==> src/rtl/mem_arbiter_if.sv <==
// mem_arbiter_if: client (I/D) and memory-side signals of the memory arbiter.
// slave modport is the arbiter's view; master modport is the environment's view.
interface mem_arbiter_if;
    logic         i_read;
    logic [15:0]  i_address;
    logic         i_resp;
    logic [127:0] i_rdata;
    logic         d_read;
    logic         d_write;
    logic [15:0]  d_address;
    logic [127:0] d_wdata;
    logic         d_resp;
    logic [127:0] d_rdata;
    logic         pmem_read;
    logic         pmem_write;
    logic [15:0]  pmem_address;
    logic [127:0] pmem_wdata;
    logic         pmem_resp;
    logic [127:0] pmem_rdata;

    modport slave (
        input  i_read, i_address, d_read, d_write, d_address, d_wdata,
        input  pmem_resp, pmem_rdata,
        output i_resp, i_rdata, d_resp, d_rdata,
        output pmem_read, pmem_write, pmem_address, pmem_wdata
    );

    modport master (
        output i_read, i_address, d_read, d_write, d_address, d_wdata,
        output pmem_resp, pmem_rdata,
        input  i_resp, i_rdata, d_resp, d_rdata,
        input  pmem_read, pmem_write, pmem_address, pmem_wdata
    );
endinterface

==> src/rtl/mem_arbiter.sv <==
// mem_arbiter: shares one memory port between an I-side (read only) and a
// D-side (read/write) client. A request is latched on the grant edge and the
// memory port is driven only from the latched copy until pmem_resp.
// Build option: define MEM_ARBITER_RR_EN for round-robin arbitration between
// simultaneous requests; otherwise the D side always wins.
module mem_arbiter (
    input  logic          clk,
    input  logic          rst_n,
    mem_arbiter_if.slave  bus
);
    typedef enum logic [1:0] {IDLE = 2'd0, SERVE_I = 2'd1, SERVE_D = 2'd2} state_t;

    state_t        state, next_state;
    logic [15:0]   lat_addr;
    logic [127:0]  lat_wdata;
    logic          lat_read, lat_write;
    logic          i_pend, d_pend, grant_i, grant_d;

    assign i_pend = bus.i_read;
    assign d_pend = bus.d_read | bus.d_write;

`ifdef MEM_ARBITER_RR_EN
    logic prio_d;   // 1: D side wins a tie, 0: I side wins a tie

    assign grant_d = d_pend & (~i_pend | prio_d);

    // Point at the client that did not get the transaction that just completed
    always_ff @(posedge clk or negedge rst_n) begin
        if (!rst_n)
            prio_d <= 1'b1;
        else if (state == SERVE_I && bus.pmem_resp)
            prio_d <= 1'b1;
        else if (state == SERVE_D && bus.pmem_resp)
            prio_d <= 1'b0;
    end
`else
    assign grant_d = d_pend;
`endif

    assign grant_i = i_pend & ~grant_d;

    // State register
    always_ff @(posedge clk or negedge rst_n) begin
        if (!rst_n) state <= IDLE;
        else        state <= next_state;
    end

    // Capture the winning request; a simultaneous read+write from D is a write
    always_ff @(posedge clk or negedge rst_n) begin
        if (!rst_n) begin
            lat_addr  <= '0;
            lat_wdata <= '0;
            lat_read  <= 1'b0;
            lat_write <= 1'b0;
        end else if (state == IDLE) begin
            if (grant_d) begin
                lat_addr  <= bus.d_address;
                lat_wdata <= bus.d_wdata;
                lat_write <= bus.d_write;
                lat_read  <= ~bus.d_write;
            end else if (grant_i) begin
                lat_addr  <= bus.i_address;
                lat_wdata <= '0;
                lat_write <= 1'b0;
                lat_read  <= 1'b1;
            end
        end
    end

    // Next state and all outputs; IDLE drives nothing, so stray pmem_resp is dropped
    always_comb begin
        next_state       = state;
        bus.pmem_read    = 1'b0;
        bus.pmem_write   = 1'b0;
        bus.pmem_address = '0;
        bus.pmem_wdata   = '0;
        bus.i_resp       = 1'b0;
        bus.i_rdata      = '0;
        bus.d_resp       = 1'b0;
        bus.d_rdata      = '0;
        case (state)
            IDLE: begin
                if (grant_d)      next_state = SERVE_D;
                else if (grant_i) next_state = SERVE_I;
            end
            SERVE_I: begin
                bus.pmem_read    = lat_read;
                bus.pmem_write   = lat_write;
                bus.pmem_address = lat_addr;
                bus.pmem_wdata   = lat_wdata;
                bus.i_resp       = bus.pmem_resp;
                bus.i_rdata      = bus.pmem_rdata;
                if (bus.pmem_resp) next_state = IDLE;
            end
            SERVE_D: begin
                bus.pmem_read    = lat_read;
                bus.pmem_write   = lat_write;
                bus.pmem_address = lat_addr;
                bus.pmem_wdata   = lat_wdata;
                bus.d_resp       = bus.pmem_resp;
                bus.d_rdata      = bus.pmem_rdata;
                if (bus.pmem_resp) next_state = IDLE;
            end
            default: next_state = IDLE;
        endcase
    end
endmodule
==> src/flat_wrapper.sv <==
// flat-port wrapper written by rule: the top's interface ports become plain ports
module mem_arbiter_flat 
  (clk, rst_n, bus_i_read, bus_i_address, bus_d_read, bus_d_write, bus_d_address, bus_d_wdata, bus_pmem_resp, bus_pmem_rdata, bus_i_resp, bus_i_rdata, bus_d_resp, bus_d_rdata, bus_pmem_read, bus_pmem_write, bus_pmem_address, bus_pmem_wdata);
  mem_arbiter_if bus_i ();
  input  logic clk;
  input  logic rst_n;
  input wire logic [$bits(bus_i.i_read)-1:0] bus_i_read;
  input wire logic [$bits(bus_i.i_address)-1:0] bus_i_address;
  input wire logic [$bits(bus_i.d_read)-1:0] bus_d_read;
  input wire logic [$bits(bus_i.d_write)-1:0] bus_d_write;
  input wire logic [$bits(bus_i.d_address)-1:0] bus_d_address;
  input wire logic [$bits(bus_i.d_wdata)-1:0] bus_d_wdata;
  input wire logic [$bits(bus_i.pmem_resp)-1:0] bus_pmem_resp;
  input wire logic [$bits(bus_i.pmem_rdata)-1:0] bus_pmem_rdata;
  output wire logic [$bits(bus_i.i_resp)-1:0] bus_i_resp;
  output wire logic [$bits(bus_i.i_rdata)-1:0] bus_i_rdata;
  output wire logic [$bits(bus_i.d_resp)-1:0] bus_d_resp;
  output wire logic [$bits(bus_i.d_rdata)-1:0] bus_d_rdata;
  output wire logic [$bits(bus_i.pmem_read)-1:0] bus_pmem_read;
  output wire logic [$bits(bus_i.pmem_write)-1:0] bus_pmem_write;
  output wire logic [$bits(bus_i.pmem_address)-1:0] bus_pmem_address;
  output wire logic [$bits(bus_i.pmem_wdata)-1:0] bus_pmem_wdata;
  assign bus_i.i_read = bus_i_read;
  assign bus_i.i_address = bus_i_address;
  assign bus_i.d_read = bus_d_read;
  assign bus_i.d_write = bus_d_write;
  assign bus_i.d_address = bus_d_address;
  assign bus_i.d_wdata = bus_d_wdata;
  assign bus_i.pmem_resp = bus_pmem_resp;
  assign bus_i.pmem_rdata = bus_pmem_rdata;
  assign bus_i_resp = bus_i.i_resp;
  assign bus_i_rdata = bus_i.i_rdata;
  assign bus_d_resp = bus_i.d_resp;
  assign bus_d_rdata = bus_i.d_rdata;
  assign bus_pmem_read = bus_i.pmem_read;
  assign bus_pmem_write = bus_i.pmem_write;
  assign bus_pmem_address = bus_i.pmem_address;
  assign bus_pmem_wdata = bus_i.pmem_wdata;
  mem_arbiter u_core (.clk(clk), .rst_n(rst_n), .bus(bus_i));
endmodule
==> config.mk <==
export PLATFORM = asap7
export DESIGN_NAME = mem_arbiter_flat
export DESIGN_NICKNAME = d
export VERILOG_FILES = /design/src/rtl/mem_arbiter_if.sv /design/src/rtl/mem_arbiter.sv /design/src/flat_wrapper.sv
export SDC_FILE = /design/constraint.sdc
export NUM_CORES = 1
export LEC_CHECK = 0
export ABC_CLOCK_PERIOD_IN_PS = 440
export BUFFER_PORTS_ARGS = -buffer_cell BUFx2_ASAP7_75t_R
export CAP_MARGIN = 20
export CORE_AREA = 1 1 22.9 23.1
export CORNER = WC
export DETAILED_ROUTE_END_ITERATION = 8
export DIE_AREA = 0 0 23.9 24.1
export SETUP_SLACK_MARGIN = 10.0
export SLEW_MARGIN = 5
export SYNTH_ARGS = -nofsm -noshare
export SYNTH_HDL_FRONTEND = slang
export SYNTH_SLANG_ARGS = --single-unit
==> constraint.sdc <==
# times in ps, capacitances in fF
create_clock -name clk -period 440 [get_ports clk]
set_input_delay 22 -clock clk [delete_from_list [all_inputs] [get_ports clk]]
set_output_delay 22 -clock clk [all_outputs]
set_load 10 [all_outputs]
==> metrics.md, run 1 <==
| Metric | Value |
|---|---|
| Avg Cell Area, Syn | 0.130 um2 |
| Slew HR | 0.319 |
| Crit path max fanout | 7 |
| Slew of the pin with the lowest slew margin | 218 ps |
| Worst-path cell chain | BUFx3, BUFx12f, BUFx12f, BUFx12f, BUFx12f, AND3x1, BUFx6f |
| Largest family of logic cells by synthesized area | simple AND/OR/NAND/NOR gates |
| Reg clk slew, reported paths | 21 ps |
| Post-Route WL | roughly 7.6 mm |
| Leakage | 4680 nW |
| Starting density of the core | 0.278 |
| DR WL M3 | 3.60 mm |
| Setup-failing EPs final | 404 |
| Die area | 576 um2 |
| FF+latch area | 56.1 um2 |
| Power Total | 2.28 mW |
| Peak supply drop | 0.00668 V |
| Largest net degree at the start of global routing | 73 |
| Synth area leader | DFFASRHQNx1 |
| M2 Wirelength | 2.11 mm |
| Max Slew Vio Count | 0 |
| MaxCap Viol Count | 0 |
| Share of flip-flops with an asynchronous set or reset | 1.00 |
| Inserted Clock Buffers | 17 |
| Clock Sinks | 148 |
| Hpwl dp | 4.65 mm |
| Routed len/inst | 3.06 um |
| PD cells | between 8000 and 9000 nW/um2 |
| Buffers added on ports | 697 |
| Synth area leaders | DFFASRHQNx1 (42%), AND3x1 (17%), AO22x2 (14%), NOR2x1 (9.7%), INVx1 (4.9%) |
| Gpl congestion | 0.692 |
| Vias/cell | approximately 7.0 |
| Xor-xnor portion of the synthesized cell area | 0.00121 |
| Worst path max stage delay | roughly 110 ps |
| Compound-gate portion of the synthesized area | 0.179 |
| Synth warn | 1 |
| Routing usage on M4 | 0.0857 |
| Yosys reg bits | 148 |
| Root Buffer | BUFx8 |
| Hold Crit Endpoint | u_core.lat_addr[1]$_DFFE_PN0P_ |
| Simple-gate share of the synthesized area | 0.283 |
| Post-synthesis sequential area ratio | 0.422 |
| GR Util M3 | 0.266 |
| Hold path start | bus_i_address[1] |
| R2R depth | 5 |
| Crit end category | primary output |
| Maximum level of the CTS H-tree | 4 |
| WS Path Type | flop to primary output |
| Slowest-stage cell, CP | DFFASRHQNx1 |
| M2 Track Usage GR | 0.248 |
| First-pass GRT wire length | between 9 and 10 mm |
| Worst Hold Depth | 4 |
| Die W | 23.9 um |
| Rows | 81 |
| FILL cells | 1826 |
| Nets | 2605 |
| Area grow syn2layout | 114% |
| Final Hold Viols | 1 |
| Final setup margin | -61.2 ps |
| Reg2reg end | u_core.lat_wdata[114]$_DFFE_PN0P_ |
| Clock buffer depth | 2 |
| Post-Syn Instances | 1019 |
| RSZ-0062 raised after global routing | true |
| Drc violations | 0 |
| Run status | finished, violations left |
| Starting DRT DRC Count | 382 |
| Vias in the first global route | 15800 |
| Worst skew pair latency | 113 ps |
| Finished Core Util | 0.594 |
| Gr ovfl total | 0 |
| CP required | 418 ps |
| Most instantiated cells after synthesis | AND3x1 (260), DFFASRHQNx1 (148), INVx1 (148), NOR2x1 (148), AO22x2 (123) |
| Area after DPL | 192 um2 |
| Io pins | 698 |
| # diodes | 0 |
| Vias post-DR | 17300 |
| Max Fclk | 2000 MHz |
| Post-route cell area | between 200 and 300 um2 |
| Layout cell share with drive strength beyond 1 | 0.659 |
| Arrival time worst endpoint | roughly 480 ps |
| Critical Path Start Type | flop |
| Total GRT Usage | 0.137 |
| Count leader, synth | AND3x1 |
| Worst min path class | input port to flop |
| Failing checks | negative hold slack, negative setup slack |
| Die Y | 24.1 um |
| Top_reg_cell synth | DFFASRHQNx1 |
| Final ANT Viol Nets | 0 |
| Top-area cell type share of the netlist area | 0.422 |
| M4 wire length | 1.23 mm |
| Core Area | 478 um2 |
| Fin Setup TNS | -16479 ps |
| CP dominant cell by count | BUFx12f |
| CTS tree | built |
| Netlist cell types | 21 |
| Pre-antenna DRT Iters | 4 |
| Adder-cell share of the synthesized area | 0 |
| R2R Path Start | u_core.state[1]$_DFFE_PN0P_ |
| Fin Clk Skew | roughly 9.4 ps |
| Busiest grt layer | M3 |
| Final Cycle Share | 1.14 |
| R2R Setup Slk | 1 ps |
| Fin crit period | roughly 500 ps |
| Multi-input gate area | 67.9 um2 |
| Post-Syn Area | 133 um2 |
| Hold_ws | -0.582 ps |
## routing by layer
metal  share of wire  vias to the layer above
M6           0.00066                        8
M5             0.084                       19
M7            0.0037                        -
M1                 -                     5830
M3              0.47                     1899
M2              0.28                     9027
M4              0.16                      512
## critical path, delay by kind of cell (launching register included)
| kind | cells | cell delay (ps) |
|---|---|---|
| buffers and inverters | 6 | 204 |
| flip-flops | 1 | 106 |
| AND/OR/NAND/NOR | 1 | 42 |
## final cells by class
class	instances	share of cell area
Clock inverter	14	0.00739
Tie cell	148	0.0228
Sequential cell	148	0.197
Multi-Input combinational cell	610	0.239
Timing Repair Buffer	1235	0.472
Tap cell	162	0.0166
Timing Repair inverter	3	0.00159
Clock buffer	18	0.0189
Inverter	148	0.0240
## worst max path at each step
stage,end,from
final,bus_d_rdata[17],u_core.state[0]$_DFFE_PN0P_
after detailed placement,bus_i_rdata[75],u_core.state[1]$_DFFE_PN0P_
after CTS,bus_pmem_wdata[125],u_core.state[0]$_DFFE_PN0P_
after global routing,bus_d_rdata[55],u_core.state[0]$_DFFE_PN0P_
after global placement,bus_d_rdata[43],u_core.state[1]$_DFFE_PN0P_
after floorplan,bus_pmem_address[10],u_core.state[1]$_DFFE_PN0P_
## placed cells by master, fill, tap and decap left out, types with 2 or more instances in the layout
cell type     instances
AO22x2              123
AO22x1                5
AND3x1              247
AND3x4               12
BUFx2               731
NOR2x2               85
INVx4                 2
BUFx12f              74
BUFx4f                2
INVx3                 2
INVx13                2
AO21x1               17
INVx6                 3
BUFx5                 3
TIEHIx1             148
INVx1               146
BUFx10                2
BUFx4                 3
CKINVDCx5p33          2
INVx8                 2
BUFx6f              383
BUFx16f              20
NOR2x1               63
BUFx8                 4
OR3x1                16
DFFASRHQNx1         148
OA21x2               34
INVx5                 4
BUFx3                31
## registers in the layout, indices dropped and copies added, names as in the netlist
register and cells:
u_core.lat_wdata 128, u_core.state 2, u_core.lat_write 1, u_core.lat_addr 16, u_core.lat_read 1
## kinds of logic (layout without fill, tap and decap cells)
logic type	after synthesis	count (layout)
XOR/XNOR	1	1
buffers and inverters	260	1418
AND/OR/NAND/NOR	428	428
AO/OA/AOI/OAI	181	181
flip-flops	148	148
other	1	148
## repair_timing
| action | 4_1_cts | 5_1_grt |
|---|---|---|
| setup endpoints to repair | 404 | 531 |
| hold endpoints to repair | 218 | 5 |
| setup buffers | 18 | 17 |
| pin swaps | 14 | 18 |
| hold buffers | 408 | 6 |
| cloned | 24 | 20 |
## power by group
group | total, mW | leakage, nW | internal (mW) | switching [mW]
registers | 0.485 | 344 | 0.397 | 0.0876
logic | 1.42 | 4190 | 0.594 | 0.821
clock network | 0.380 | 143 | 0.222 | 0.158
## through the flow
stage	hold WS [ps]	setup WS, ps	std cells
2_1_floorplan	-6.25	56.5	1166
3_3_place_gp	52.1	38.4	1962
3_5_place_dp	52.6	32.3	1962
4_1_cts	0.985	-53.7	2444
5_1_grt	0.0876	-73.3	2486
6_report	-0.582	-61.2	2486
Power figures use the tool's default switching activity.
==> run 2, diff against run 1 <==
- BUFFER_PORTS_ARGS: -buffer_cell BUFx2_ASAP7_75t_R -> default
- DONT_BUFFER_PORTS: default -> 1
==> metrics.md, run 2 (synthesis gave the netlist of run 1 again) <==
| Metric | Value |
|---|---|
| Starting DRT DRC Count | 298 (-22%) |
| DR WL M3 | 3.72 mm (+3.4%) |
| Final Cycle Share | 1.12 (-0.0233) |
| Die W | 23.9 um (unchanged) |
| Logic gate share of total power | 0.625 (+0.004) |
| Fin Clk Skew | 10.1 ps (+0.690 ps) |
| Delay-heaviest family, CP | buffers and inverters |
| Slew of the pin with the lowest slew margin | 242 ps (+24.1 ps) |
| Final setup margin | -51.0 ps (+10.2 ps) |
| CP bufs+invs | 6 (unchanged) |
| Power Total | 2.37 mW (+3.6%) |
| Nets | 2488 (-4.5%) |
| Root Buffer | BUFx8 |
| Arrival time worst endpoint | 469 ps (-10 ps) |
| Core Area | 478 um2 (unchanged) |
| Vias/cell | 7.21 (+3.7%) |
| Gpl congestion | 0.712 (+2.9%) |
| Hpwl dp | 4.58 mm (-1.6%) |
| Regs by FF count | u_core.lat_wdata (128), u_core.lat_addr (16), u_core.state (2) |
| Peak supply drop | 0.00875 V (+31%) |
| Die area | 576 um2 (unchanged) |
| Most frequent cells in the layout | BUFx2 (583), BUFx6f (407), AND3x1 (236), DFFASRHQNx1 (148), TIEHIx1 (148) |
| Slew HR | 0.244 (-0.0754) |
| Starting density of the core | 0.278 (unchanged) |
| Slowest-stage cell, CP | DFFASRHQNx1 |
| Worst path max stage delay | 102 ps (-4 ps) |
| Gr ovfl total | 0 (unchanged) |
| Vias in the first global route | 14600 (-7.6%) |
| Setup-failing EPs final | 435 (+7.7%) |
| Critical Path Start Type | flop |
| Inserted Clock Buffers | 17 (unchanged) |
| Leakage | 4830 nW (+3.3%) |
| Most flop-heavy register | u_core.lat_wdata |
| Final ANT Viol Nets | 0 (unchanged) |
| Internal power | 1.25 mW (+3.4%) |
| Crit end category | primary output |
| Clock buffer depth | 2 (unchanged) |
| Post-Route WL | 8.17 mm (+7.3%) |
| Post-route cell area | 286 um2 (+0.48%) |
| # placed instances | 1662 (-15%) |
| Io pins | 698 (unchanged) |
| Switching Share | 0.468 (+0.00104) |
| Worst skew pair latency | 117 ps (+4 ps) |
| Area grow syn2layout | 115% |
| Max Fclk | 2040 MHz (+2.1%) |
| WS Path Type | flop to primary output |
| Total GRT Usage | 0.141 (+0.00466) |
| NetSw | 1.11 mW (+3.8%) |
| Most common cell after layout, fill and taps aside | BUFx2 |
| Max Slew Vio Count | 0 (unchanged) |
| Rows | 81 (unchanged) |
| Seq pwr share | 0.209 (-0.003) |
| CP required | 418 ps (about the same) |
| Area after DPL | 194 um2 (+1.3%) |
| Pre-antenna DRT Iters | 4 (unchanged) |
| First-pass GRT wire length | 9.70 mm (+0.93%) |
| Routed len/inst | 3.45 um (+13%) |
| Run status | finished, violations left |
| M2 Wirelength | 2.13 mm (+0.81%) |
| MaxCap Viol Count | 0 (unchanged) |
| Clock Sinks | 148 (unchanged) |
| M4 wire length | 1.42 mm (+16%) |
| Post-Layout Cell Count | 2369 (-4.7%) |
| # diodes | 0 (unchanged) |
| Largest net degree at the start of global routing | 78 (+6.8%) |
| PD cells | 8280 nW/um2 (+3.1%) |
| Die Y | 24.1 um (unchanged) |
| Clock power share | 0.165 (about the same) |
| Worst-path cell chain | BUFx3, BUFx12f, INVx11, BUFx3, BUFx2, AND3x1, BUFx6f |
| Layout cell share with drive strength beyond 1 | 0.659 (about the same) |
| Worst min path class | input port to flop |
| Crit path max fanout | 10 (+3) |
| Maximum level of the CTS H-tree | 4 (unchanged) |
| Fin crit period | 491 ps (-10.2 ps) |
| Drc violations | 0 (unchanged) |
| Reg clk slew, reported paths | 22 ps (about the same) |
| RSZ-0062 raised after global routing | true |
| Buffers added on ports | 0 (-100%) |
| Largest register FFs | 128 (unchanged) |
| Vias post-DR | 17100 (-1.2%) |
| Final Hold Viols | 0 (-1) |
| CTS tree | built |
| Failing checks | negative setup slack |
| CP dominant cell by count | BUFx3 |
==> run 2: per-layer routing <==
metal	vias up	share of wire	track usage
M1	5596	-	-
M5	18	0.10	0.0899
M6	14	0.0011	0.00151
M3	2057	0.46	0.266
M4	519	0.17	0.106
M2	8885	0.26	0.236
M7	-	0.0039	0.00765
==> run 2: timing repair <==
action,in CTS,in global routing
gates cloned,56,11
pin swaps,25,31
endpoints found under the setup margin,404,449
hold buffers,355,219
setup buffers,23,25
endpoints found under the hold margin,296,142
==> run 2: path summary, 6_finish.rpt <==
check / start / slack [ps] / cells after the start / end
max reg2reg: u_core.state[1]$_DFFE_PN0P_ / -8 / 6 / u_core.lat_wdata[95]$_DFFE_PN0P_
max: u_core.state[0]$_DFFE_PN0P_ / -51 / 7 / bus_i_rdata[109]
min reg2reg: u_core.lat_read$_DFFE_PN0P_ / 96 / 1 / u_core.lat_read$_DFFE_PN0P_
min: bus_d_read / 2 / 4 / u_core.lat_read$_DFFE_PN0P_
max in group asynchronous: rst_n / 250 / 6 / u_core.lat_wdata[88]$_DFFE_PN0P_
min in group asynchronous: rst_n / 22 / 5 / u_core.lat_wdata[108]$_DFFE_PN0P_
==> run 2: worst reg2reg max path: cells and delay by family, from the launching register on <==
family,cells,stage delay (ps)
compound gates,2,141
buf+inv,3,137
flops,1,92
simple gates,1,40
==> run 2: power by group through the flow <==
| stage | clock (mW) | combinational (mW) | sequential, mW |
|---|---|---|---|
| after floorplan | 0 | 0.800 | 0.458 |
| after global placement | 0 | 1.11 | 0.464 |
| after detailed placement | 0 | 1.12 | 0.466 |
| after CTS | 0.393 | 1.32 | 0.468 |
| after global routing | 0.406 | 1.50 | 0.499 |
| final | 0.391 | 1.48 | 0.495 |
==> run 2: metrics by stage <==
| stage | hold WS, ps | utilization | setup TNS [ps] | setup slack [ps] |
|---|---|---|---|---|
| final | 1.66 | 0.597 | -11194 | -51.0 |
| after global routing | 1.46 | 0.597 | -17528 | -61.9 |
| after CTS | -63.9 | 0.532 | -10982 | -43.5 |
| after detailed placement | -1.53 | 0.406 | 0 | 52.6 |
| after global placement | -1.55 | 0.406 | 0 | 55.2 |
| after floorplan | -6.25 | - | 0 | 56.5 |
==> run 2: layout make-up <==
type / instances / area [um2]
tie cells: 148 / 6.47
repair buffers: 1117 / 132
repair inverters: 4 / 0.744
inverters: 148 / 6.77
well taps: 162 / 4.72
clock inverters: 15 / 2.76
flip-flops and latches: 148 / 56.1
fillers: 1694 / 193
multi-input cells: 610 / 70.7
clock buffers: 17 / 5.31
==> run 3, diff against run 2 <==
- MAX_ROUTING_LAYER: default -> M5
==> metrics.md, run 3 (synthesis gave the netlist of run 1 again) <==
| Metric | Value |
|---|---|
| CTS tree | built |
| Vias post-DR | 15900 (-6.9%) |
| Max Fclk | 2070 MHz (+1.4%) |
| MaxCap Viol Count | 0 (unchanged) |
| Worst path max stage delay | 108 ps (+6 ps) |
| PD cells | 8450 nW/um2 (+1.9%) |
| Die Y | 24.1 um (unchanged) |
| Crit end category | primary output |
| Max Slew Vio Count | 0 (unchanged) |
| Vias in the first global route | 13900 (-4.7%) |
| FF+latch area | 56.1 um2 (unchanged) |
| Fin Clk Skew | 11.2 ps (+1.15 ps) |
| Nets | 2426 (-2.5%) |
| Io pins | 698 (unchanged) |
| Setup-failing EPs final | 398 (-8.5%) |
| Pre-antenna DRT Iters | 4 (unchanged) |
| Worst skew pair latency | 116 ps (about the same) |
| Slew of the pin with the lowest slew margin | 261 ps (+18.6 ps) |
| Failing checks | negative hold slack, negative setup slack |
| Power Total | 2.17 mW (-8.1%) |
| Starting DRT DRC Count | 360 (+21%) |
| Largest register FFs | 128 (unchanged) |
| WS Path Type | flop to primary output |
| Slew HR | 0.186 (-0.0581) |
| Die area | 576 um2 (unchanged) |
| Hold_ws | -4.04 ps (-5.70 ps) |
| Multi-input gate area | 62.7 um2 (-11%) |
| Post-Route WL | 7.13 mm (-13%) |
| Gr ovfl total | 0 (unchanged) |
| Maximum level of the CTS H-tree | 4 (unchanged) |
| Fin crit period | 484 ps (-6.85 ps) |
| Drc violations | 0 (unchanged) |
| RSZ-0062 raised after global routing | true |
| FILL cells | 1901 (+12%) |
| Root Buffer | BUFx8 |
| Rows | 81 (unchanged) |
| Arrival time worst endpoint | 462 ps (-7 ps) |
| Die W | 23.9 um (unchanged) |
| Largest net degree at the start of global routing | 86 (+10%) |
| Final Hold Viols | 3 (+3) |
| Final ANT Viol Nets | 0 (unchanged) |
| Gpl congestion | 0.838 (+18%) |
| Critical Path Start Type | flop |
| Core Area | 478 um2 (unchanged) |
| Final Cycle Share | 1.10 (-0.0156) |
| Final setup margin | -44.2 ps (+6.85 ps) |
| Total GRT Usage | 0.166 (+0.0244) |
| Leakage | 4100 nW (-15%) |
| Run status | finished, violations left |
| Layout cell share with drive strength beyond 1 | 0.592 (-0.0677) |
| First-pass GRT wire length | 8.87 mm (-8.5%) |
| Clock Sinks | 148 (unchanged) |
| Most frequent cells in the layout | BUFx2 (591), BUFx6f (385), AND3x1 (253), DFFASRHQNx1 (148), TIEHIx1 (148) |
| DP Worst Slack | 53.0 ps (+0.400 ps) |
| CP required | 418 ps (about the same) |
| Most common cell after layout, fill and taps aside | BUFx2 |
| Peak supply drop | 0.00780 V (-11%) |
| Reg clk slew, reported paths | 20 ps (-2 ps) |
| Clock buffer depth | 2 (unchanged) |
| CP bufs+invs | 3 (-3) |
| Regs by FF count | u_core.lat_wdata (128), u_core.lat_addr (16), u_core.state (2) |
| Delay-heaviest family, CP | buffers and inverters |
| Slowest-stage cell, CP | DFFASRHQNx1 |
| Crit path max fanout | 16 (+6) |
| Worst min path class | input port to async pin |
| Buffers added on ports | 0 (unchanged) |
| Vias/cell | 6.90 (-4.4%) |
| # diodes | 0 (unchanged) |
| Hpwl dp | 4.59 mm (+0.34%) |
| Worst-path cell chain | XNOR2x2, BUFx3, BUFx16f, NOR2x1, BUFx6f |
| Area grow syn2layout | 93.7% |
| Starting density of the core | 0.278 (unchanged) |
| Inserted Clock Buffers | 17 (unchanged) |
| Most flop-heavy register | u_core.lat_wdata |
| Routed len/inst | 3.09 um (-10%) |
[run 3: changes by cell type in the layout (fill, tap and decap cells not counted), moves of 4 or more]
cell	change
NOR2x1	+107
BUFx12f	-80
AND3x1	+17
INVx3	+4
BUFx8	+5
NOR2x2	-107
BUFx2	+8
BUFx5	+32
BUFx4	+4
AND3x4	-14
BUFx3	-7
BUFx6f	-22
[run 3: area by class of cell]
cell class,instances,share of cell area
Timing Repair Buffer,1057,0.439
Multi-Input combinational cell,610,0.244
Sequential cell,148,0.218
Inverter,148,0.0259
Tie cell,148,0.0252
Clock buffer,20,0.0227
Tap cell,162,0.0184
Clock inverter,12,0.00623
Timing Repair inverter,2,0.000850
[run 3: worst paths after layout]
check	depth (start not counted)	slack (ps)	to	from
max	5	-44	bus_pmem_wdata[16]	u_core.state[1]$_DFFE_PN0P_
min reg2reg	1	90	u_core.lat_read$_DFFE_PN0P_	u_core.lat_read$_DFFE_PN0P_
min	4	-4	u_core.lat_wdata[50]$_DFFE_PN0P_	rst_n
max in group asynchronous	5	269	u_core.lat_write$_DFFE_PN0P_	rst_n
max reg2reg	6	5	u_core.lat_wdata[112]$_DFFE_PN0P_	u_core.state[1]$_DFFE_PN0P_
min in group clk	4	4	u_core.lat_addr[11]$_DFFE_PN0P_	bus_i_address[11]
[run 3: what timing repair did]
item / in CTS / in global routing
setup buffers: 13 / 4
hold buffers: 347 / 225
cloned: 13 / 8
pin swaps: 20 / 20
hold endpoints to repair: 296 / 133
endpoints found under the setup margin: 404 / 446
[run 3: worst min-delay path, delay by kind of cell]
kind | cells | cell delay, ps
buf+inv | 4 | 128
[run 3: through the flow]
| stage | setup TNS [ps] | std cells | area, um2 | utilization |
|---|---|---|---|---|
| global placement | 0 | 1665 | 194 | 0.406 |
| CTS | -8674 | 2070 | 237 | 0.495 |
| floorplan | 0 | 1166 | 139 | - |
| detailed placement | 0 | 1665 | 194 | 0.406 |
| global route | -16680 | 2307 | 257 | 0.538 |
| finish | -9813 | 2307 | 257 | 0.538 |
[run 3: routing by layer]
metal	up-vias	global-route usage	routed length, um
M1	5472	-	-
M2	8167	0.225	1920
M3	1853	0.240	3300
M4	424	0.0915	1240
M5	0	0.0770	672
M6	0	-	0
M7	-	-	0
[run 3: report_power, final]
part	internal, mW	switching [mW]
Sequential	0.398	0.0735
Clock	0.234	0.151
Combinational	0.533	0.780
Total	1.17	1.00
